## config.mk

```make
export PLATFORM = ihp-sg13g2
export DESIGN_NAME = lote_supervisor
export DESIGN_NICKNAME = d
export VERILOG_FILES = /design/src/rtl/lote_pkg.sv /design/src/rtl/lote_beeper.sv /design/src/rtl/lote_supervisor.sv
export SDC_FILE = /design/constraint.sdc
export NUM_CORES = 1
export LEC_CHECK = 0
export BUFFER_PORTS_ARGS = -buffer_cell sg13g2_buf_2
export CAP_MARGIN = 25
export CORE_MARGIN = 20
export CORE_UTILIZATION = 46
export CTS_BUF_LIST = sg13g2_buf_2
export DETAILED_ROUTE_END_ITERATION = 8
export MAX_ROUTING_LAYER = Metal4
export PLACE_DENSITY = 0.68
export SLEW_MARGIN = 5
export SYNTH_ARGS = -nofsm -noshare
export SYNTH_HDL_FRONTEND = slang
export SYNTH_SLANG_ARGS = --single-unit
export TNS_END_PERCENT = 20
```

## constraint.sdc

```tcl
create_clock -name clk -period 1.5 [get_ports clk]
set_clock_uncertainty 0.05 [all_clocks]
set_input_delay 0.225 -clock clk [delete_from_list [all_inputs] [get_ports clk]]
set_output_delay 0.225 -clock clk [all_outputs]
set_load 0.03 [all_outputs]
```

## src/rtl/lote_pkg.sv

```systemverilog
// ============================================================================
// Module  : lote_pkg
// Brief   : Shared FSM state encoding and verdict one-hot codes for the
//           lot supervisor.
// Rev     : 1.0  initial release
// ============================================================================
`default_nettype none

package lote_pkg;

    typedef enum logic {
        ST_RUN   = 1'b0,
        ST_ALARM = 1'b1
    } lote_state_e;

    // Verdict bus is ordered {aceito, comprometido, recusado}
    localparam logic [2:0] VERDICT_ACEITO       = 3'b100;
    localparam logic [2:0] VERDICT_COMPROMETIDO = 3'b010;
    localparam logic [2:0] VERDICT_RECUSADO     = 3'b001;

endpackage : lote_pkg

`default_nettype wire

```

## src/rtl/lote_beeper.sv

```systemverilog
// ============================================================================
// Module  : lote_beeper
// Brief   : Pulsed buzzer drive: down-counter plus toggle flop, high for
//           BEEP_HALF cycles then low for BEEP_HALF cycles while en=1.
// Rev     : 1.0  initial release
// ============================================================================
`default_nettype none

module lote_beeper #(
    parameter int BEEP_HALF = 4
) (
    input  logic clk,
    input  logic rst,
    input  logic en,
    output logic beep
);

    localparam int c_cnt_w = (BEEP_HALF > 1) ? $clog2(BEEP_HALF) : 1;
    localparam logic [c_cnt_w-1:0] c_reload = c_cnt_w'(BEEP_HALF - 1);

    logic [c_cnt_w-1:0] cnt_q, cnt_d;
    logic               beep_q, beep_d;

    // Cleared state (cnt=0, beep=0) makes the first enabled edge toggle high.
    always_comb begin
        cnt_d  = cnt_q;
        beep_d = beep_q;
        if (!en) begin
            cnt_d  = '0;
            beep_d = 1'b0;
        end else if (cnt_q == '0) begin
            cnt_d  = c_reload;
            beep_d = ~beep_q;
        end else begin
            cnt_d  = cnt_q - 1'b1;
        end
    end

    always_ff @(posedge clk) begin
        if (rst) begin
            cnt_q  <= '0;
            beep_q <= 1'b0;
        end else begin
            cnt_q  <= cnt_d;
            beep_q <= beep_d;
        end
    end

    assign beep = beep_q;

endmodule : lote_beeper

`default_nettype wire

```

## src/rtl/lote_supervisor.sv

```systemverilog
// ============================================================================
// Module  : lote_supervisor
// Brief   : Tallies lot verdicts, tracks consecutive rejects and halts the
//           line with a buzzer until acknowledged. Define LOTE_BUZZER_PULSE_EN
//           for a pulsed buzzer instead of a steady tone.
// Rev     : 1.0  initial release
// ============================================================================
`default_nettype none

module lote_supervisor
    import lote_pkg::*;
#(
    parameter int CNT_W     = 8,
    parameter int REJ_LIMIT = 3,
    parameter int BEEP_HALF = 4
) (
    input  logic             clk,
    input  logic             rst,
    input  logic             lote_valido,
    input  logic             lote_aceito,
    input  logic             lote_comprometido,
    input  logic             lote_recusado,
    input  logic             alarm_ack,
    input  logic             clear_counts,
    output logic [CNT_W-1:0] cnt_aceito,
    output logic [CNT_W-1:0] cnt_comprometido,
    output logic [CNT_W-1:0] cnt_recusado,
    output logic [CNT_W-1:0] cnt_invalido,
    output logic             linha_parada,
    output logic             sound_buzzer
);

    localparam logic [CNT_W-1:0] c_cnt_max   = '1;
    localparam logic [CNT_W-1:0] c_rej_limit = CNT_W'(REJ_LIMIT);

    if (REJ_LIMIT < 1 || REJ_LIMIT > (2**CNT_W) - 1 || BEEP_HALF < 1) begin : g_param_check
        $error("lote_supervisor: parameter out of range");
    end

    lote_state_e      state_q, state_d;
    logic [CNT_W-1:0] acc_q, acc_d;
    logic [CNT_W-1:0] comp_q, comp_d;
    logic [CNT_W-1:0] rec_q, rec_d;
    logic [CNT_W-1:0] inv_q, inv_d;
    logic [CNT_W-1:0] streak_q, streak_d;

    logic [2:0] verdict;
    logic       strobe, is_acc, is_comp, is_rec, is_inv, is_reject;

    // A clear in the same cycle discards the strobe entirely.
    assign verdict   = {lote_aceito, lote_comprometido, lote_recusado};
    assign strobe    = lote_valido & ~clear_counts;
    assign is_acc    = strobe && (verdict == VERDICT_ACEITO);
    assign is_comp   = strobe && (verdict == VERDICT_COMPROMETIDO);
    assign is_rec    = strobe && (verdict == VERDICT_RECUSADO);
    assign is_inv    = strobe && !(is_acc || is_comp || is_rec);
    assign is_reject = is_rec | is_inv;

    always_comb begin
        acc_d    = acc_q;
        comp_d   = comp_q;
        rec_d    = rec_q;
        inv_d    = inv_q;
        streak_d = streak_q;
        state_d  = state_q;

        if (clear_counts) begin
            acc_d    = '0;
            comp_d   = '0;
            rec_d    = '0;
            inv_d    = '0;
            streak_d = '0;
        end else begin
            if (is_acc  && acc_q  != c_cnt_max) acc_d  = acc_q  + 1'b1;
            if (is_comp && comp_q != c_cnt_max) comp_d = comp_q + 1'b1;
            if (is_rec  && rec_q  != c_cnt_max) rec_d  = rec_q  + 1'b1;
            if (is_inv  && inv_q  != c_cnt_max) inv_d  = inv_q  + 1'b1;
        end

        case (state_q)
            ST_RUN: begin
                if (is_acc) begin
                    streak_d = '0;
                end else if (is_reject && streak_q != c_rej_limit) begin
                    streak_d = streak_q + 1'b1;
                end
                if (streak_d == c_rej_limit) state_d = ST_ALARM;
            end
            ST_ALARM: begin
                // Streak stays frozen here; only ack returns to RUN.
                if (alarm_ack) begin
                    state_d  = ST_RUN;
                    streak_d = '0;
                end
            end
            default: begin
                state_d  = ST_RUN;
                streak_d = '0;
            end
        endcase
    end

    always_ff @(posedge clk) begin
        if (rst) begin
            state_q  <= ST_RUN;
            acc_q    <= '0;
            comp_q   <= '0;
            rec_q    <= '0;
            inv_q    <= '0;
            streak_q <= '0;
        end else begin
            state_q  <= state_d;
            acc_q    <= acc_d;
            comp_q   <= comp_d;
            rec_q    <= rec_d;
            inv_q    <= inv_d;
            streak_q <= streak_d;
        end
    end

    assign cnt_aceito       = acc_q;
    assign cnt_comprometido = comp_q;
    assign cnt_recusado     = rec_q;
    assign cnt_invalido     = inv_q;
    assign linha_parada     = (state_q == ST_ALARM);

`ifdef LOTE_BUZZER_PULSE_EN
    logic alarm_en;
    logic beep;

    // Enable from next state so the first high phase coincides with the halt.
    assign alarm_en = (state_d == ST_ALARM);

    lote_beeper #(
        .BEEP_HALF (BEEP_HALF)
    ) u_beeper (
        .clk  (clk),
        .rst  (rst),
        .en   (alarm_en),
        .beep (beep)
    );

    assign sound_buzzer = beep;
`else
    assign sound_buzzer = (state_q == ST_ALARM);
`endif

endmodule : lote_supervisor

`default_nettype wire

```

==> results of run 1 <==
==> cells in the final DEF, fill, tap and decap left out, drive strengths merged <==
cell type | Yosys | routed
xnor2 | 8 | 8
inv | 13 | 20
o21ai | 15 | 15
nor2 | 43 | 43
a21o | 1 | 1
nor2b | 7 | 7
and2 | 7 | 7
and3 | 5 | 5
nand4 | 7 | 7
nand3b | 4 | 4
dfrbpq | 41 | 41
a21oi | 14 | 14
and4 | 3 | 3
a22oi | 3 | 3
nor3 | 11 | 11
mux2 | 1 | 1
or2 | 2 | 2
nor4 | 7 | 7
nand3 | 11 | 11
nand2 | 25 | 25
buf | 9 | 61
xor2 | 17 | 17
tiehi | 1 | 41
or3 | 3 | 3
or4 | 5 | 5
a221oi | 1 | 1
nand2b | 3 | 3
==> stage by stage <==
stage	setup slack [ns]	utilization	cell area (um^2)
final	0.170	0.576	4970
after global routing	0.0666	0.576	4970
after CTS	0.194	0.576	4970
after detailed placement	0.0313	0.562	4850
after global placement	0.0820	0.562	4850
after floorplan	0.339	-	4460
==> worst min-delay path by stage <==
stage	depth (start not counted)	end	slack, ns
finish	2	streak_q[0]$_SDFF_PP0_	0.05
global route	2	streak_q[0]$_SDFF_PP0_	0.02
CTS	2	streak_q[0]$_SDFF_PP0_	0.04
detailed placement	2	cnt_invalido[7]$_SDFFE_PP0P_	0.25
global placement	2	cnt_invalido[7]$_SDFFE_PP0P_	0.25
floorplan	2	streak_q[1]$_SDFF_PP0_	0.25
==> synthesized netlist by cell type, types with 2 or more instances <==
cell      count
nor2_1       43
dfrbpq_1     41
nand2_1      25
xor2_1       17
o21ai_1      15
a21oi_1      13
inv_1        13
nand3_1      11
nor3_1       10
xnor2_1       8
and2_1        7
buf_1         7
nand4_1       7
nor2b_1       6
nor4_1        6
and3_1        5
or4_1         5
nand3b_1      4
a22oi_1       3
and4_1        3
nand2b_1      3
or3_1         3
buf_2         2
or2_1         2
==> cells by family (layout without fill, tap and decap cells) <==
family / count (synthesis) / after routing / share of synthesized area
simple gates: 143 / 143 / 0.313
flops: 41 / 41 / 0.481
compound gates: 34 / 34 / 0.0787
xor+xnor: 25 / 25 / 0.0870
buf+inv: 22 / 81 / 0.0335
other cells: 1 / 41 / 0.00174
mux: 1 / 1 / 0.00435
==> worst reg2reg max path, stage by stage, from the launching register on <==
cell,delay (ns)
dfrbpq_1,0.25
nor4_1,0.20
nand3_1,0.17
and4_1,0.15
nor3_1,0.19
nand3_1,0.12
o21ai_1,0.09
==> layout make-up <==
type                            instances  share of cell area
Multi-Input combinational cell        203               0.406
Sequential cell                        41               0.404
Timing Repair Buffer                   52              0.0910
Tie cell                               41              0.0599
Clock buffer                            9              0.0164
Inverter                               13              0.0142
Clock inverter                          7             0.00767
==> where the power goes <==
part / switching [W] / total (W) / internal [W]
Combinational: 0.0000556 / 0.0000817 / 0.0000260
Clock: 0.000261 / 0.000394 / 0.000133
Sequential: 0.00000299 / 0.00147 / 0.00147
Total: 0.000320 / 0.00195 / 0.00163
==> metal layers <==
layer / vias to the layer above / global-route usage / routed length, um
Metal1: 1091 / - / -
Metal2: 853 / 0.149 / 3930
Metal3: 24 / 0.0955 / 3470
Metal4: 0 / 0 / 131
Metal5: - / - / 0
==> state kept, by name, summed over array words and instances, names as in the netlist <==
register	cells
cnt_recusado	8
streak_q	8
linha_parada	1
cnt_invalido	8
cnt_aceito	8
cnt_comprometido	8
==> results.json, run 1 <==
{
  "whs_ns": 0.0529,
  "gr-usage-all-layers": 0.0828,
  "reg2reg_depth": 6,
  "fmax_ghz": 0.752,
  "yosysUniqueCellTypes": 32,
  "ctsHoldBuffers": 0,
  "period_share": 0.887,
  "path_clk_slew_ns": 0.08,
  "tightest_slew_ns": 0.271,
  "stdcell_count": 366,
  "startpoint": "streak_q[4]$_SDFF_PP0_",
  "cpMostUsedCell": "nand3_1",
  "grt_pass1_vias": 2042,
  "synthCells": 267,
  "setup_tns_ns": 0,
  "fill_cells": 511,
  "antenna_cells": 0,
  "relSlewSlack": 0.892,
  "gp_congestion": 0.639,
  "drt_first_iter_violations": 137,
  "placedCellCount": 350,
  "drv_fanout": 0,
  "yosys.area.top_type_share": 0.481,
  "core-area_um2": 8620,
  "ir_worst_vdd_mv": 5.50,
  "ctsLongestPathBuffers": 2,
  "crit_chain": "nor4_1 -> nand3_1 -> and4_1 -> nor3_1 -> nand3_1 -> o21ai_1",
  "crit_path_end": "linha_parada$_SDFF_PP0_",
  "clockRootBuffer": "buf_2",
  "r2r_setup_slack_ns": 0.17,
  "yosys.area.top_type": "dfrbpq_1",
  "route.antenna.remaining_nets": 0,
  "end_kind": "register",
  "status": "finished, final reports clean",
  "timing.rr.end": "linha_parada$_SDFF_PP0_",
  "hp-class": "in2reg",
  "setup_viol": 0,
  "gr-total-overflow": 0,
  "drt-pass1-iter-count": 4,
  "post-cts-setup-buffers": 0,
  "netlist_area_um2": 4170,
  "critPathBufInv": 0,
  "area_growth_pct": 19.0,
  "taps": 0,
  "rsz0062_at_grt": "false",
  "drcViolationCount": 0,
  "cts_resized": 0,
  "grt_pass1_wl_mm": 12.0,
  "vias_per_cell": 5.38,
  "dpl.hpwl_mm": 5.93,
  "io_pins": 42,
  "clock_sinks": 41,
  "rr_startpoint": "streak_q[4]$_SDFF_PP0_",
  "seq_area_um2": 2010,
  "min_period_ns": 1.33,
  "vias": 1968,
  "clk_latency_ns": 0.27,
  "cp_slowest_cell": "dfrbpq_1",
  "finalPower_w": 0.00195,
  "required_ns": 1.60,
  "layout-drive-gt1-share": 0.148,
  "crit_cells": 6,
  "cp_max_fo": 7,
  "die_y_um": 135,
  "cts_tree": "built",
  "hold_viol_final": 0,
  "critical-path-max-stage-delay_ns": 0.25,
  "die_area_um2": 18300,
  "cp.arrival_ns": 1.43,
  "multi_input_area_um2": 2020,
  "power.leakage_nw": 237,
  "ys_ff_latch": 41,
  "synth_area_leaders": "dfrbpq_1, nor2_1, xor2_1",
  "antenna_found_initial": 0,
  "yosysSeqAreaShare": 0.481,
  "report.final.slew_viol_count": 0,
  "start_util": 0.484,
  "cp_top_family": "simple AND/OR/NAND/NOR gates",
  "critPathLaunchType": "register",
  "rows": 24,
  "yosys_warnings": 1,
  "avgSynthCellArea_um2": 15.6,
  "wl_per_cell_um": 20.6,
  "hp-start": "rst",
  "maxCapViolCount": 0,
  "ys.flop_type": "dfrbpq_1",
  "numCtsBuffers": 9,
  "critPathKind": "reg2reg",
  "fin_nets": 369,
  "postRouteWirelength_mm": 7.53,
  "port_buffers": 41,
  "die_w_um": 135,
  "p_per_area_nw_per_um2": 392,
  "grt_start_max_net_pins": 9,
  "ctsHtreeMaxLevel": 3
}
No activity file was read; power rests on OpenSTA's default activity.
==> inputs of run 2 (changes only) <==
--- a/config.mk
+++ b/config.mk
@@ -7,7 +7,6 @@
 export LEC_CHECK = 0
 export BUFFER_PORTS_ARGS = -buffer_cell sg13g2_buf_2
 export CAP_MARGIN = 25
-export CORE_MARGIN = 20
 export CORE_UTILIZATION = 46
 export CTS_BUF_LIST = sg13g2_buf_2
 export DETAILED_ROUTE_END_ITERATION = 8
==> run 2 against run 1 <==
  * Non-clock buffer count grew 2
  * Utilization up 0.48 points
  * Maximum frequency grew 2.0%
  * Cell count increased by 0.55%
  * Clock-buffer cell count did not move
  * Global-route usage increased by 0.81 points
  * Sequential power hardly changed
  * Register-to-register slack improved by 0.03 ns
  * Critical path type unchanged
  * Critical endpoint is now streak_q[7]$_SDFF_PP0_
==> results.json, run 2 (same netlist as run 1, synthesis figures left out) <==
{
  "drt-pass1-iter-count": 4,
  "cp_max_fo": 7,
  "dpl.hpwl_mm": 5.99,
  "route.antenna.remaining_nets": 0,
  "die_w_um": 130,
  "required_ns": 1.59,
  "ctsHoldBuffers": 0,
  "die_y_um": 130,
  "drcViolationCount": 0,
  "p_sw_frac": 0.164,
  "rsz0062_at_grt": "false",
  "ir_worst_vdd_mv": 2.08,
  "clk_latency_ns": 0.26,
  "core-area_um2": 8580,
  "finalPower_w": 0.00195,
  "fmax_ghz": 0.767,
  "grt_pass1_vias": 2051,
  "critPathKind": "reg2reg",
  "end_kind": "register",
  "vias_per_cell": 5.35,
  "dr_wl_metal3_mm": 3.24,
  "hold_viol_final": 0,
  "combPwrFrac": 0.043,
  "dr_wl_metal4_um": 201,
  "gp_congestion": 0.608,
  "final_cell_mix": "buf_2, nor2_1, dfrbpq_1, tiehi, nand2_1",
  "antenna_cells": 0,
  "ctsHtreeMaxLevel": 3,
  "mostFrequentLayoutCell": "buf_2",
  "grt_start_max_net_pins": 9,
  "cts_tree": "built",
  "maxCapViolCount": 0,
  "drt_first_iter_violations": 203,
  "gr-usage-all-layers": 0.0909,
  "drv_fanout": 0,
  "grt_pass1_wl_mm": 12.6,
  "pwr-share-seq": 0.756,
  "fin_nets": 371,
  "period_share": 0.869,
  "die_area_um2": 17000,
  "relSlewSlack": 0.897,
  "wl_metal2_mm": 4.10,
  "setup_tns_ns": 0,
  "p_clk_frac": 0.202,
  "p_sw_w": 0.000318,
  "status": "finished, final reports clean",
  "antenna_found_initial": 0,
  "area_growth_pct": 19.4,
  "vias": 1970,
  "layout_setup_ws_ns": 0.196,
  "taps": 0,
  "numCtsBuffers": 9,
  "p_int_w": 0.00163,
  "rows": 24,
  "hp-class": "in2reg",
  "cts_resized": 0,
  "path_clk_slew_ns": 0.07,
  "crit_chain": "and3_1 -> nand4_1 -> nor3_1 -> mux2_1 -> o21ai_1 -> nor2b_1",
  "setup_viol": 0,
  "dpl_worst_slack_ns": 0.0968,
  "clockRootBuffer": "buf_2",
  "layout-drive-gt1-share": 0.149,
  "gr-total-overflow": 0,
  "clock_sinks": 41,
  "critPathBufInv": 0,
  "wl_per_cell_um": 20.5,
  "tightest_slew_ns": 0.258,
  "critPathLaunchType": "register",
  "postRouteWirelength_mm": 7.54,
  "p_per_area_nw_per_um2": 390,
  "post-cts-setup-buffers": 0,
  "cp_slowest_cell": "dfrbpq_1",
  "cp.arrival_ns": 1.40,
  "start_util": 0.486,
  "cp_top_family": "simple AND/OR/NAND/NOR gates",
  "postLayoutCoreUtil": 0.581,
  "io_pins": 42,
  "critical-path-max-stage-delay_ns": 0.26,
  "report.final.slew_viol_count": 0,
  "min_period_ns": 1.30,
  "ctsLongestPathBuffers": 2,
  "port_buffers": 41,
  "power.leakage_nw": 240
}
run 2: changes by cell type in the layout (fill, tap and decap cells not counted):
| cell | before | now |
|---|---|---|
| buf_1 | 11 | 12 |
| buf_2 | 50 | 51 |
run 2: layout make-up:
type	count	area (um^2)
fill	480	3600
multi-input combinational	203	2020
sequential	41	2010
timing repair buffer	54	468
tie	41	298
clock buffer	9	81.6
inverter	13	70.8
clock inverter	7	38.1
run 2: path summary, 6_finish.rpt:
check	startpoint	cells past startpoint	slack [ns]	end
max	streak_q[0]$_SDFF_PP0_	6	0.20	streak_q[7]$_SDFF_PP0_
min	rst	2	0.06	streak_q[3]$_SDFF_PP0_
max reg2reg	streak_q[0]$_SDFF_PP0_	6	0.20	streak_q[7]$_SDFF_PP0_
min reg2reg	cnt_comprometido[7]$_SDFFE_PP0P_	2	0.28	cnt_comprometido[7]$_SDFFE_PP0P_
run 2: metrics by stage:
step	instance area (um^2)	hold WS, ns	instances
floorplan	4460	0.251	307
global placement	4860	0.249	352
detailed placement	4860	0.260	352
CTS	4980	0.0502	368
global route	4980	0.0362	368
finish	4980	0.0589	368
run 2: power by group through the flow:
stage / clock [W] / sequential [W] / combinational [W]
6_report: 0.000392 / 0.00147 / 0.0000828
5_1_grt: 0.000449 / 0.00147 / 0.0000944
4_1_cts: 0.000407 / 0.00147 / 0.0000812
3_5_place_dp: 0 / 0.00150 / 0.0000809
3_3_place_gp: 0 / 0.00150 / 0.0000802
2_1_floorplan: 0 / 0.00150 / 0.0000529
run 2: routing by layer:
layer   global-route usage  share of wire  vias to the layer above
Metal5                   -              0                        -
Metal4            0.000822          0.027                        0
Metal3               0.103           0.43                       28
Metal2               0.165           0.54                      847
Metal1                   -              -                     1095
==> inputs of run 3 (changes only) <==
==> constraint.sdc (replaced) <==
create_clock -name clk -period 1.4 [get_ports clk]
set_clock_uncertainty 0.05 [all_clocks]
set_input_delay 0.21 -clock clk [delete_from_list [all_inputs] [get_ports clk]]
set_output_delay 0.21 -clock clk [all_outputs]
set_load 0.03 [all_outputs]
==> run 3 against run 2 <==
  * Utilization is 1.1 points higher
  * Non-clock buffer count is 12 higher
  * Die area stayed put
  * Cell count is 3.3% higher
==> results.json, run 3 (same netlist as run 1, synthesis figures left out) <==
{
  "hp-class": "in2reg",
  "hold_depth": 2,
  "die_w_um": 130,
  "setup_viol": 0,
  "critPathLaunchType": "register",
  "die_area_um2": 17000,
  "core-area_um2": 8580,
  "dr_wl_metal4_um": 146,
  "required_ns": 1.48,
  "clockRootBuffer": "buf_2",
  "crit_cells": 6,
  "ir_worst_vdd_mv": 2.76,
  "maxCapViolCount": 0,
  "fill_cells": 482,
  "relSlewSlack": 0.895,
  "vias": 2003,
  "placed_area_um2": 4940,
  "fmax_ghz": 0.782,
  "cpMostUsedCell": "nand3_1",
  "seq_area_um2": 2010,
  "report.final.slew_viol_count": 0,
  "period_share": 0.913,
  "critPathKind": "reg2reg",
  "wl_per_cell_um": 19.7,
  "route.antenna.remaining_nets": 0,
  "clock_sinks": 41,
  "io_pins": 42,
  "crit_chain": "nor4_2 -> nand3_1 -> and4_1 -> nor3_1 -> nand3_1 -> o21ai_1",
  "cp_slowest_cell": "dfrbpq_1",
  "start_util": 0.486,
  "status": "finished, final reports clean",
  "end_kind": "register",
  "path_clk_slew_ns": 0.06,
  "power.leakage_nw": 233,
  "gr-total-overflow": 0,
  "fin_nets": 383,
  "grt_pass1_wl_mm": 11.9,
  "drt-pass1-iter-count": 4,
  "clk_latency_ns": 0.26,
  "port_buffers": 41,
  "area_growth_pct": 21.7,
  "drt_first_iter_violations": 109,
  "gp_congestion": 0.631,
  "rows": 24,
  "vias_per_cell": 5.27,
  "finalPower_w": 0.00207,
  "critPathBufInv": 0,
  "critical-path-max-stage-delay_ns": 0.24,
  "grt_start_max_net_pins": 9,
  "hold_viol_final": 0,
  "layout-drive-gt1-share": 0.147,
  "mostFrequentLayoutCell": "buf_2",
  "dr_wl_metal3_mm": 3.24,
  "cts_tree": "built",
  "final_cell_mix": "buf_2, nor2_1, dfrbpq_1, tiehi, nand2_1",
  "numCtsBuffers": 9,
  "min_period_ns": 1.28,
  "dpl_worst_slack_ns": 0.0341,
  "wl_metal2_mm": 4.10,
  "cp_max_fo": 5,
  "ctsHtreeMaxLevel": 3,
  "die_y_um": 130,
  "multi_input_area_um2": 2030,
  "taps": 0,
  "postRouteWirelength_mm": 7.49,
  "antenna_found_initial": 0,
  "gr-usage-all-layers": 0.0865,
  "cp.arrival_ns": 1.36,
  "stdcell_area_um2": 5080,
  "antenna_cells": 0,
  "ctsLongestPathBuffers": 2,
  "drv_fanout": 0,
  "layout_setup_ws_ns": 0.122,
  "cp_top_family": "simple AND/OR/NAND/NOR gates",
  "reg2reg_depth": 6,
  "drcViolationCount": 0,
  "grt_pass1_vias": 2043,
  "p_per_area_nw_per_um2": 408,
  "tightest_slew_ns": 0.264,
  "dpl.hpwl_mm": 5.94
}
run 3: changes by cell type in the layout (fill, tap and decap cells not counted), sizes merged:
cell	previous run	this run
buf	63	75
run 3: area by class of cell:
cell class,instances,area share
Clock buffer,9,0.0161
Clock inverter,7,0.00750
Inverter,13,0.0139
Multi-Input combinational cell,203,0.399
Sequential cell,41,0.395
Tie cell,41,0.0586
Timing Repair Buffer,66,0.109
run 3: final timing paths:
kind | startpoint | to | slack [ns]
min | rst | streak_q[2]$_SDFF_PP0_ | 0.07
min reg2reg | cnt_invalido[7]$_SDFFE_PP0P_ | cnt_invalido[7]$_SDFFE_PP0P_ | 0.27
max | streak_q[5]$_SDFF_PP0_ | linha_parada$_SDFF_PP0_ | 0.12
max reg2reg | streak_q[5]$_SDFF_PP0_ | linha_parada$_SDFF_PP0_ | 0.12
run 3: routing by layer:
metal	global-route usage	vias to the layer above	part of all wire
Metal3	0.0946	23	0.43
Metal5	-	-	0
Metal4	0	0	0.020
Metal1	-	1122	-
Metal2	0.162	858	0.55
run 3: report_power, final:
part	switching (W)	internal [W]	total, W
clock	0.000260	0.000142	0.000402
sequential	0.00000324	0.00157	0.00158
combinational	0.0000611	0.0000312	0.0000923
run 3: per-stage QoR:
stage / TNS (ns) / hold slack [ns] / utilization / std cells
3_5_place_dp: 0 / 0.256 / 0.576 / 363
3_3_place_gp: 0 / 0.259 / 0.576 / 363
6_report: 0 / 0.0677 / 0.592 / 380
5_1_grt: -0.00962 / 0.0340 / 0.592 / 380
2_1_floorplan: 0 / 0.251 / - / 307
4_1_cts: 0 / 0.0537 / 0.590 / 379
run 3: what timing repair did:
action / CTS / global route
setup endpoints to repair: 0 / 1
gates resized for setup: 0 / 1
setup buffers: 0 / 1
hold buffers: 0 / 0
